### src/rtl/ram_initiator_pkg.sv
// Shared FSM encoding and default sizing for the RAM initiator and its timer.
package ram_initiator_pkg;

  localparam int DEF_ADDR_WIDTH = 16;
  localparam int DEF_DATA_WIDTH = 16;
  localparam int DEF_LEN_WIDTH  = 4;
  localparam int DEF_TIMEOUT    = 15;

  typedef enum logic [1:0] {
    ST_IDLE  = 2'd0,
    ST_ISSUE = 2'd1,
    ST_WAIT  = 2'd2,
    ST_RESP  = 2'd3
  } state_e;

endpackage

### src/rtl/ram_initiator_timer.sv
// Wait-cycle counter for one RAM access: cleared on issue, counts cycles
// without completion, flags the first wait cycle and the timeout cycle.
module ram_initiator_timer
  import ram_initiator_pkg::*;
#(
  parameter int TIMEOUT = DEF_TIMEOUT
) (
  input  logic clk,
  input  logic reset,
  input  logic clear_i,
  input  logic inc_i,
  output logic first_o,
  output logic expire_o
);

  localparam int CW = $clog2(TIMEOUT + 1);

  logic [CW-1:0] cnt_q, cnt_d;

  always_comb begin
    cnt_d = cnt_q;
    if (clear_i) begin
      cnt_d = '0;
    end else if (inc_i) begin
      cnt_d = cnt_q + CW'(1);
    end
  end

  always_ff @(posedge clk) begin
    if (reset) begin
      cnt_q <= '0;
    end else begin
      cnt_q <= cnt_d;
    end
  end

  // The first wait cycle never completes, so it always increments: count 0 marks it.
  assign first_o  = (cnt_q == '0);
  assign expire_o = inc_i && (cnt_q == CW'(TIMEOUT - 1));

endmodule

### src/rtl/ram_initiator.sv
// Request/response front end for a handshaked RAM: single writes, read bursts,
// completion timeout, back-pressured responses.
module ram_initiator
  import ram_initiator_pkg::*;
#(
  parameter int ADDR_WIDTH = DEF_ADDR_WIDTH,
  parameter int DATA_WIDTH = DEF_DATA_WIDTH,
  parameter int LEN_WIDTH  = DEF_LEN_WIDTH,
  parameter int TIMEOUT    = DEF_TIMEOUT
) (
  input  logic                  clk,
  input  logic                  reset,
  input  logic                  req_valid,
  output logic                  req_ready,
  input  logic                  req_we,
  input  logic [ADDR_WIDTH-1:0] req_addr,
  input  logic [DATA_WIDTH-1:0] req_wdata,
  input  logic [LEN_WIDTH-1:0]  req_len,
  output logic                  rsp_valid,
  input  logic                  rsp_ready,
  output logic [DATA_WIDTH-1:0] rsp_data,
  output logic                  rsp_last,
  output logic                  rsp_err,
  output logic [ADDR_WIDTH-1:0] mem_addr,
  output logic [DATA_WIDTH-1:0] mem_wdata,
  input  logic [DATA_WIDTH-1:0] mem_rdata,
  output logic                  mem_we,
  output logic                  mem_oe,
  output logic                  mem_beg,
  input  logic                  mem_rd,
  output logic                  busy
);

  state_e state_q, state_d;

  logic [ADDR_WIDTH-1:0] addr_q;
  logic [DATA_WIDTH-1:0] wdata_q;
  logic [DATA_WIDTH-1:0] rsp_data_q;
  logic [LEN_WIDTH-1:0]  count_q;
  logic                  we_q;
  logic                  last_q;
  logic                  err_q;

  logic accept;
  logic first_wait;
  logic done;
  logic timed_out;

  assign accept = (state_q == ST_IDLE) && req_valid;
  assign done   = (state_q == ST_WAIT) && mem_rd && !first_wait;

  ram_initiator_timer #(
    .TIMEOUT (TIMEOUT)
  ) u_timer (
    .clk      (clk),
    .reset    (reset),
    .clear_i  (state_q == ST_ISSUE),
    .inc_i    ((state_q == ST_WAIT) && !done),
    .first_o  (first_wait),
    .expire_o (timed_out)
  );

  always_ff @(posedge clk) begin
    if (reset) begin
      state_q <= ST_IDLE;
    end else begin
      state_q <= state_d;
    end
  end

  always_comb begin
    state_d = state_q;
    case (state_q)
      ST_IDLE:  if (accept) state_d = ST_ISSUE;
      ST_ISSUE: state_d = ST_WAIT;
      ST_WAIT:  if (done || timed_out) state_d = ST_RESP;
      ST_RESP:  if (rsp_ready) state_d = last_q ? ST_IDLE : ST_ISSUE;
      default:  state_d = ST_IDLE;
    endcase
  end

  always_comb begin
    req_ready = 1'b0;
    mem_beg   = 1'b0;
    mem_we    = 1'b0;
    mem_oe    = 1'b0;
    rsp_valid = 1'b0;
    rsp_last  = 1'b0;
    rsp_err   = 1'b0;
    case (state_q)
      ST_IDLE:  req_ready = 1'b1;
      ST_ISSUE: begin
        mem_beg = 1'b1;
        mem_we  = we_q;
        mem_oe  = ~we_q;
      end
      ST_RESP: begin
        rsp_valid = 1'b1;
        rsp_last  = last_q;
        rsp_err   = err_q;
      end
      default: ;
    endcase
  end

  assign busy      = (state_q != ST_IDLE);
  assign mem_addr  = addr_q;
  assign mem_wdata = wdata_q;
  assign rsp_data  = rsp_data_q;

  // addr_q/wdata_q only change on entry to ISSUE, so they double as the held RAM bus.
  always_ff @(posedge clk) begin
    if (reset) begin
      addr_q     <= '0;
      wdata_q    <= '0;
      rsp_data_q <= '0;
      count_q    <= '0;
      we_q       <= 1'b0;
      last_q     <= 1'b0;
      err_q      <= 1'b0;
    end else begin
      case (state_q)
        ST_IDLE: if (accept) begin
          we_q    <= req_we;
          addr_q  <= req_addr;
          wdata_q <= req_wdata;
          count_q <= (req_we || req_len == '0) ? LEN_WIDTH'(1) : req_len;
        end
        ST_WAIT: if (done) begin
          rsp_data_q <= we_q ? '0 : mem_rdata;
          last_q     <= (count_q == LEN_WIDTH'(1));
          err_q      <= 1'b0;
        end else if (timed_out) begin
          rsp_data_q <= '0;
          last_q     <= 1'b1;
          err_q      <= 1'b1;
        end
        ST_RESP: if (rsp_ready && !last_q) begin
          count_q <= count_q - LEN_WIDTH'(1);
          addr_q  <= addr_q + ADDR_WIDTH'(1);
        end
        default: ;
      endcase
    end
  end

endmodule

### config.mk
export PLATFORM = asap7
export DESIGN_NAME = ram_initiator
export DESIGN_NICKNAME = d
export VERILOG_FILES = /design/src/rtl/ram_initiator_pkg.sv /design/src/rtl/ram_initiator_timer.sv /design/src/rtl/ram_initiator.sv
export SDC_FILE = /design/constraint.sdc
export NUM_CORES = 1
export LEC_CHECK = 0
export ABC_CLOCK_PERIOD_IN_PS = 230
export BUFFER_PORTS_ARGS = -buffer_cell BUFx2_ASAP7_75t_R
export CORE_MARGIN = 1.5
export CORE_UTILIZATION = 36
export CORNER = BC
export DETAILED_ROUTE_END_ITERATION = 7
export GPL_TIMING_DRIVEN = 0
export PLACE_DENSITY = 0.6
export SLEW_MARGIN = 20
export SYNTH_ARGS = -nofsm -noshare
export SYNTH_HDL_FRONTEND = slang
export SYNTH_SLANG_ARGS = --single-unit
### constraint.sdc
# times in ps, capacitances in fF
create_clock -name clk -period 230 [get_ports clk]
set_input_delay 11.5 -clock clk [delete_from_list [all_inputs] [get_ports clk]]
set_output_delay 11.5 -clock clk [all_outputs]
set_load 2 [all_outputs]
==> results of run 1 <==
[cells in the mapped netlist (13+ instances only)]
cell type	count	area (um2)
DFFHQNx1	61	17.79
OA21x2	18	1.837
BUFx2	18	1.312
OA211x2	23	2.683
AO21x1	42	3.674
OR4x1	13	1.327
AOI21x1	14	1.633
INVx1	65	2.843
NAND2x1	20	1.750
AO32x1	18	2.100
AND3x1	16	1.400
OR3x1	16	1.400
[worst paths after layout]
kind               start          end  depth (start not counted)
max           state_q[0]  rsp_data[6]                          7
min           req_len[1]   count_q[1]                          5
max reg2reg   state_q[0]  rsp_data[6]                          7
min reg2reg  rsp_data[3]  rsp_data[3]                          2
[critical path, cell delays in order (launching register included)]
cell	delay, ps
DFFHQNx1	49
BUFx3	26
NAND2x1	21
NOR2x1	17
AND3x1	25
BUFx2	27
AO32x1	25
BUFx2	13
[per-stage QoR]
step / instance area, um2 / hold WS, ps
2_1_floorplan: 44.80 / 14.13
3_3_place_gp: 55.23 / 25.97
3_5_place_dp: 55.23 / 26.06
4_1_cts: 64.28 / 0.02002
5_1_grt: 64.36 / 2.635
6_report: 64.36 / 3.344
[report_power, final]
| part | internal, mW | total (mW) | switching [mW] |
|---|---|---|---|
| sequential | 0.436 | 0.457 | 0.0206 |
| combinational | 0.139 | 0.262 | 0.123 |
| clock | 0.182 | 0.333 | 0.151 |
[cell usage in the layout, fill, tap and decap left out, drive strengths merged, types with 4 or more instances in the layout]
master / count
BUF: 251
INV: 69
DFFHQN: 61
AO21: 42
OA211: 23
NAND2: 22
OA21: 18
AO32: 18
AND3: 16
OR3: 16
AOI21: 14
OR4: 13
OAI21: 6
AND2: 5
OR2: 4
OR5: 4
[final cells by class]
| class | instances | share of cell area |
|---|---|---|
| Buffer | 24 | 0.03353 |
| Tap cell | 80 | 0.03625 |
| Sequential cell | 61 | 0.2764 |
| Timing Repair Buffer | 213 | 0.2413 |
| Inverter | 67 | 0.04644 |
| Multi-Input combinational cell | 214 | 0.3376 |
| Clock inverter | 2 | 0.002266 |
| Clock buffer | 14 | 0.02628 |
[logic make-up after synthesis]
logic type | after synthesis
flops | 61
xor+xnor | 1
simple gates | 86
buf+inv | 93
compound gates | 127
[flip-flops by register name, indices dropped and copies added (netlist names)]
| name | flops |
|---|---|
| we_q | 1 |
| err_q | 1 |
| u_timer.cnt_q | 4 |
| mem_wdata | 16 |
| state_q | 2 |
| count_q | 4 |
| rsp_data | 16 |
| mem_addr | 16 |
| last_q | 1 |
[repair_timing]
item	in CTS	in global routing
resized for setup	0	0
hold buffers	99	3
hold endpoints to repair	53	3
endpoints found under the setup margin	0	2
[metal layers]
metal	wire, um	GRT usage	share of wire	vias to the layer above
M4	108	0.02284	0.089	60
M1	-	-	-	1728
M7	0	0	0	-
M3	555	0.1464	0.46	258
M5	58	0.02923	0.048	0
M2	495	0.1662	0.41	2175
M6	0	0	0	0
==> impl_metrics.toml, run 1 <==
[setup_path]
cp_max_fo = 10
cp-end-kind = "register"
rrSetupSlack_ps = 20
startpoint_type = "register"
worstSetupPathType = "register to register"
cp_data_arrival_time_ps = 253
cp.required_ps = 273

[clock_tree]
clock-root-buffer = "BUFx4"
cts_tree = "done"
cts_sinks = 61
cts_buffers = 9
clock_path_buffers = 2
cts_setup_buffers = 0
htree_num_levels = 3
clkTransAtPathRegs_ps = 15
clock_latency_ps = 46

[drt]
vias = 4221
wl_per_cell_um = 1.804
drc_errors = 0
ant_nets = 0
drt-initial-drc-count = 94
drt-total-wl_um = 1218
drt_pass1_iterations = 4
routed_via_density = 6.253

[logic_synthesis]
synthSimpleGateAreaFrac = 0.1783
seq_area_frac_synth = 0.3970
netlist_instances = 368
synth-seq-cells = 61
synthXorXnorAreaFrac = 0.003580
synth_comb_area_leader = "compound AO/OA/AOI/OAI gates"
syn_area_um2 = 44.80
ys_warn_count = 1
synthAdderAreaFrac = 0
synth-async-reset-ratio = 0
synth_cell_types = 27
synth_compound_area_frac = 0.3030
synth_ff_type = "DFFHQNx1"
synth_nets = 426
avgSynthCellArea_um2 = 0.1218

[sta]
finalMaxSlewViolations = 0
grt_setup_unrepaired = "no"
tns_ps = 0
fin_crit_ps = 210.4
max_freq_mhz = 4753
worst_pin_slew_ps = 65.23
skew_ps = 2.519
slew_headroom = 0.7961
setup_violations = 0
timing_hold_violations_final = 0
setup_slack_ps = 19.59
period_share = 0.9148

[floorplanning]
die_h_um = 14.16
dieWidth_um = 14.16
num_rows = 40
ios = 114
core_um2 = 120.1
dieArea_um2 = 200.4
initial_core_util = 0.3729

[final_layout]
multiInputGateArea_um2 = 21.72
stdcell_count = 675
ff_latch_area_um2 = 17.79
nNetsFinal = 648
final_util = 0.5357
synthToLayoutAreaGrowth_pct = 43.64
drive_gt1_frac = 0.5176
fillers = 661
antennaDiodeCount = 0

[power_and_ir_drop]
ir_drop_v = 0.008538
power_density_nw_per_um2 = 16350
power_leakage_nw = 39.27
power.total_mw = 1.052

[placed_design]
dp.cells = 559
gp_congestion = 0.5172
port_buffers = 111
dp_hpwl_um = 883.2
dpl_worst_slack_ps = 31.24

[global_route]
first_global_vias = 4132
grt_usage = 0.07457
grt_max_degree = 11
grt_pass1_wl_um = 1932
overflow = 0

[outcome]
status = "complete, no violations"

[flow_run]
max-cap-violations = 0

[min_path]
hp-class = "primary input to register"
Power figures use the tool's default switching activity.
==> inputs of run 2 (changes only) <==
--- a/config.mk
+++ b/config.mk
@@ -7,12 +7,14 @@
 export LEC_CHECK = 0
 export ABC_CLOCK_PERIOD_IN_PS = 230
 export BUFFER_PORTS_ARGS = -buffer_cell BUFx2_ASAP7_75t_R
+export CELL_PAD_IN_SITES_DETAIL_PLACEMENT = 1
+export CELL_PAD_IN_SITES_GLOBAL_PLACEMENT = 1
 export CORE_MARGIN = 1.5
 export CORE_UTILIZATION = 36
 export CORNER = BC
 export DETAILED_ROUTE_END_ITERATION = 7
 export GPL_TIMING_DRIVEN = 0
-export PLACE_DENSITY = 0.6
+export PLACE_DENSITY = 0.75
 export SLEW_MARGIN = 20
 export SYNTH_ARGS = -nofsm -noshare
 export SYNTH_HDL_FRONTEND = slang
==> constraint.sdc (replaced) <==
# times in ps, capacitances in fF
create_clock -name clk -period 230 [get_ports clk]
set_input_delay 11.5 -clock clk [delete_from_list [all_inputs] [get_ports clk]]
set_output_delay 11.5 -clock clk [all_outputs]
set_load 10 [all_outputs]
==> run 2 against run 1 <==
Compared with the run above:
- core utilization decreased by 0.19 points
- maximum frequency decreased by 4.7%
- final cell count decreased by 0.89%
- register-to-register slack got worse by 3 ps
- flip-flop and latch count unchanged
- total power increased by 10%
- worst hold slack got worse by 1.6 ps
- critical path depth decreased by 2
- first-iteration DRC count decreased by 24%
- sequential power about the same
- largest power group unchanged
==> impl_metrics.toml, run 2 (same netlist as run 1, synthesis figures left out) <==
[sta]
slew_headroom = 0.7916
skew_ps = 3.133
max_freq_mhz = 4530
fin_crit_ps = 220.7
timing_hold_violations_final = 0
tns_ps = 0
finalMaxSlewViolations = 0
grt_setup_unrepaired = "no"
setup_violations = 0
worst_pin_slew_ps = 66.70
setup_slack_ps = 9.250
period_share = 0.9598

[clock_tree]
cts_tree = "done"
cts_sinks = 61
ctsResizeCount = 0
cts_buffers = 9
clock-root-buffer = "BUFx4"
clock_latency_ps = 46
clock_path_buffers = 2
htree_num_levels = 3
clkTransAtPathRegs_ps = 16
cts_setup_buffers = 0

[floorplanning]
num_rows = 40
initial_core_util = 0.3729
die_h_um = 14.16
dieWidth_um = 14.16
core_um2 = 120.1
dieArea_um2 = 200.4
ios = 114

[final_layout]
nNetsFinal = 642
antennaDiodeCount = 0
drive_gt1_frac = 0.5127
mostFrequentLayoutCells = "BUFx2, INVx1, DFFHQNx1, AO21x1, OA211x2"
layout_commonest_cell = "BUFx2"
synthToLayoutAreaGrowth_pct = 43.12

[placed_design]
dpl_worst_slack_ps = 31.61
gp_congestion = 0.5196
port_buffers = 111
dp_hpwl_um = 946.3

[drt]
wl_per_cell_um = 2.070
drc_errors = 0
drt-initial-drc-count = 71
drt-total-wl_um = 1385
vias = 4273
routed_via_density = 6.387
ant_nets = 0
drt_pass1_iterations = 4

[setup_path]
cp.required_ps = 219
worstSetupPathType = "register to output port"
cp_max_fo = 19
cp-end-kind = "output port"
startpoint_type = "register"
cp_data_arrival_time_ps = 209

[global_route]
use_m4 = 0.02744
first_global_vias = 4226
grt_use_m2 = 0.1853
grt_pass1_wl_um = 2138
m3_usage = 0.1719
grt_usage = 0.08407
busiest_layer = "M2"
overflow = 0
grt_max_degree = 20

[power_and_ir_drop]
ir_drop_v = 0.01113
clkPwrFrac = 0.316
power_density_nw_per_um2 = 18090
p_sw_frac = 0.3191
p_seq_frac = 0.394
p_int_uw = 789.8
power_leakage_nw = 39.10
power.total_mw = 1.160
p_switching_uw = 370.1
power_frac_comb = 0.291

[min_path]
hp-class = "primary input to register"

[flow_run]
max-cap-violations = 0

[outcome]
status = "complete, no violations"
[run 2: changes by cell type in the layout (fill, tap and decap cells not counted)]
cell and change:
BUFx2 -7, BUFx12 +1, BUFx4f +1, INVx3 -1
[run 2: worst paths after layout]
check | end | slack, ps | cells after the start | start
setup / recovery | rsp_err | 9 | 5 | state_q[1]
hold / removal | mem_addr[0] | 2 | 3 | req_addr[0]
setup reg to reg | rsp_data[8] | 17 | 7 | state_q[0]
hold reg to reg | rsp_data[0] | 47 | 2 | rsp_data[0]
[run 2: routing by layer]
| metal | up-vias | wire length (um) |
|---|---|---|
| M1 | 1716 | - |
| M2 | 2275 | 566 |
| M3 | 224 | 668 |
| M4 | 58 | 99 |
| M5 | 0 | 52 |
| M6 | 0 | 0 |
| M7 | - | 0 |
[run 2: stage by stage]
step | std cells | hold slack (ps) | util | area, um2
finish | 669 | 1.766 | 0.5337 | 64.12
global placement | 559 | 25.99 | 0.4597 | 55.23
detailed placement | 559 | 26.15 | 0.4597 | 55.23
global route | 669 | 0.07907 | 0.5337 | 64.12
floorplan | 368 | 14.13 | - | 44.80
CTS | 666 | 0.3636 | 0.5319 | 63.90
[run 2: cell type report]
class / instances / area [um2]
Buffer: 24 / 2.158
Sequential cell: 61 / 17.79
Timing Repair Buffer: 207 / 15.09
Clock buffer: 15 / 1.968
Multi-Input combinational cell: 214 / 21.72
Tap cell: 80 / 2.333
Clock inverter: 1 / 0.07290
Fill cell: 941 / 56.02
Inverter: 67 / 2.989
[run 2: repair_timing]
item                                   in CTS  in global routing
setup endpoints to repair                   2                  0
endpoints found under the hold margin      52                  3
hold buffers                               93                  3
[run 2: power by group through the flow]
stage / combinational (mW) / sequential (mW) / clock [mW]
6_report: 0.337 / 0.457 / 0.366
5_1_grt: 0.350 / 0.458 / 0.383
4_1_cts: 0.336 / 0.457 / 0.370
3_5_place_dp: 0.304 / 0.470 / 0
3_3_place_gp: 0.302 / 0.470 / 0
2_1_floorplan: 0.236 / 0.467 / 0
[run 2: critical path, stage by stage (launching register included)]
cell and delay (ps):
DFFHQNx1 39, BUFx6f 19, OR2x2 22, BUFx2 35, NOR2x1 12, BUFx2 28
==> inputs of run 3 (changes only) <==
--- a/config.mk
+++ b/config.mk
@@ -5,16 +5,14 @@
 export SDC_FILE = /design/constraint.sdc
 export NUM_CORES = 1
 export LEC_CHECK = 0
-export ABC_CLOCK_PERIOD_IN_PS = 230
+export ABC_CLOCK_PERIOD_IN_PS = 250
 export BUFFER_PORTS_ARGS = -buffer_cell BUFx2_ASAP7_75t_R
-export CELL_PAD_IN_SITES_DETAIL_PLACEMENT = 1
-export CELL_PAD_IN_SITES_GLOBAL_PLACEMENT = 1
 export CORE_MARGIN = 1.5
 export CORE_UTILIZATION = 36
 export CORNER = BC
 export DETAILED_ROUTE_END_ITERATION = 7
 export GPL_TIMING_DRIVEN = 0
-export PLACE_DENSITY = 0.75
+export PLACE_DENSITY = 0.6
 export SLEW_MARGIN = 20
 export SYNTH_ARGS = -nofsm -noshare
 export SYNTH_HDL_FRONTEND = slang
==> constraint.sdc (replaced) <==
# times in ps, capacitances in fF
create_clock -name clk -period 250 [get_ports clk]
set_input_delay 12.5 -clock clk [delete_from_list [all_inputs] [get_ports clk]]
set_output_delay 12.5 -clock clk [all_outputs]
set_load 10 [all_outputs]
==> run 3 against run 2 <==
Compared with the run above:
- final cell count decreased by 1.0%
- non-clock buffer count is 7 lower
- combinational power is 8.9% lower
- critical endpoint unchanged
==> impl_metrics.toml, run 3 (same netlist as run 1, synthesis figures left out) <==
[sta]
period_share = 0.9464
setup_violations = 0
finalMaxSlewViolations = 0
fin_crit_ps = 236.6
setup_slack_ps = 13.40
slew_headroom = 0.8437
grt_setup_unrepaired = "no"
timing_hold_violations_final = 0
worst_pin_slew_ps = 50.02
skew_ps = 2.587
tns_ps = 0
max_freq_mhz = 4227

[final_layout]
nNetsFinal = 635
mostFrequentLayoutCells = "BUFx2, INVx1, DFFHQNx1, AO21x1, OA211x2"
synthToLayoutAreaGrowth_pct = 41.52
drive_gt1_frac = 0.5069
antennaDiodeCount = 0
fillers = 672
layout_commonest_cell = "BUFx2"

[drt]
drt-initial-drc-count = 90
drt_pass1_iterations = 4
ant_nets = 0
drt-total-wl_um = 1219
vias = 4151
routed_via_density = 6.270
wl_m3_um = 552
drc_errors = 0
m2_length_um = 501
wl_m4_um = 103
wl_per_cell_um = 1.841

[global_route]
grt_usage = 0.07319
first_global_vias = 3995
grt_pass1_wl_um = 1890
overflow = 0
grt_max_degree = 11

[power_and_ir_drop]
p_seq_frac = 0.407
clkPwrFrac = 0.296
p_switching_uw = 335.9
ir_drop_v = 0.008345
power_frac_comb = 0.297
power_density_nw_per_um2 = 16300
power_leakage_nw = 38.42
p_sw_frac = 0.3251
p_int_uw = 697.3

[setup_path]
startpoint_type = "register"
cp.required_ps = 238
worstSetupPathType = "register to output port"
cp_data_arrival_time_ps = 224
cp_max_fo = 10
cp-end-kind = "output port"

[placed_design]
dp_hpwl_um = 883.2
gp_congestion = 0.5172
dpl_worst_slack_ps = 51.24
port_buffers = 111

[clock_tree]
cts_setup_buffers = 0
htree_num_levels = 3
cts_tree = "done"
clkTransAtPathRegs_ps = 16
clock-root-buffer = "BUFx4"
ctsResizeCount = 0
cts_buffers = 9
clock_path_buffers = 2
cts_sinks = 61
clock_latency_ps = 46
cts_hold_buf = 83

[floorplanning]
die_h_um = 14.16
initial_core_util = 0.3729
num_rows = 40
dieWidth_um = 14.16
core_um2 = 120.1
ios = 114
dieArea_um2 = 200.4

[min_path]
hp-class = "primary input to register"

[outcome]
status = "complete, no violations"

[flow_run]
max-cap-violations = 0
==> run 3: changes by cell type in the layout (fill, tap and decap cells not counted), sizes merged <==
cell / before / now
INV: 68 / 69
BUF: 246 / 238
==> run 3: final timing paths <==
check / start / cells after the start / to / slack (ps)
worst max register to register: state_q[0] / 6 / rsp_data[13] / 51
worst min-delay path: mem_rdata[10] / 4 / rsp_data[10] / 1
worst min register to register: rsp_data[3] / 2 / rsp_data[3] / 46
worst max-delay path: state_q[1] / 6 / rsp_err / 13
==> run 3: critical path, stage by stage (launching register included) <==
cell,delay [ps]
DFFHQNx1,38
BUFx6f,18
OR2x2,21
BUFx2,25
BUFx2,33
NOR2x1,11
BUFx2,27
==> run 3: cell type report <==
cell class	instances	area, um2	share of cell area
Multi-Input combinational cell	214	21.72	0.3426
Sequential cell	61	17.79	0.2805
Timing Repair Buffer	198	14.43	0.2276
Inverter	67	2.989	0.04714
Tap cell	80	2.333	0.03679
Buffer	26	2.304	0.03633
Clock buffer	14	1.691	0.02667
Clock inverter	2	0.1458	0.002299
==> run 3: metrics by stage <==
stage	utilization	hold slack, ps	std cells	total power, mW	area, um2
floorplan	-	15.13	368	0.6472	44.80
global placement	0.4597	26.97	559	0.7098	55.23
detailed placement	0.4597	27.06	559	0.7106	55.23
CTS	0.5254	0.02277	658	1.038	63.12
global route	0.5278	-0.2336	662	1.061	63.41
finish	0.5278	1.450	662	1.033	63.41
==> run 3: power groups by stage <==
| stage | Sequential, mW | Combinational, mW | Clock [mW] |
|---|---|---|---|
| after floorplan | 0.430 | 0.217 | 0 |
| after global placement | 0.433 | 0.277 | 0 |
| after detailed placement | 0.433 | 0.278 | 0 |
| after CTS | 0.420 | 0.307 | 0.311 |
| after global routing | 0.422 | 0.319 | 0.320 |
| final | 0.420 | 0.307 | 0.306 |
==> run 3: metal layers <==
metal  up-vias  GRT usage  share of wire
M6           0          0              0
M5           0    0.02986          0.050
M4          60    0.02284          0.084
M7           -          0              0
M2        2148     0.1651           0.41
M1        1702          -              -
M3         241     0.1408           0.45
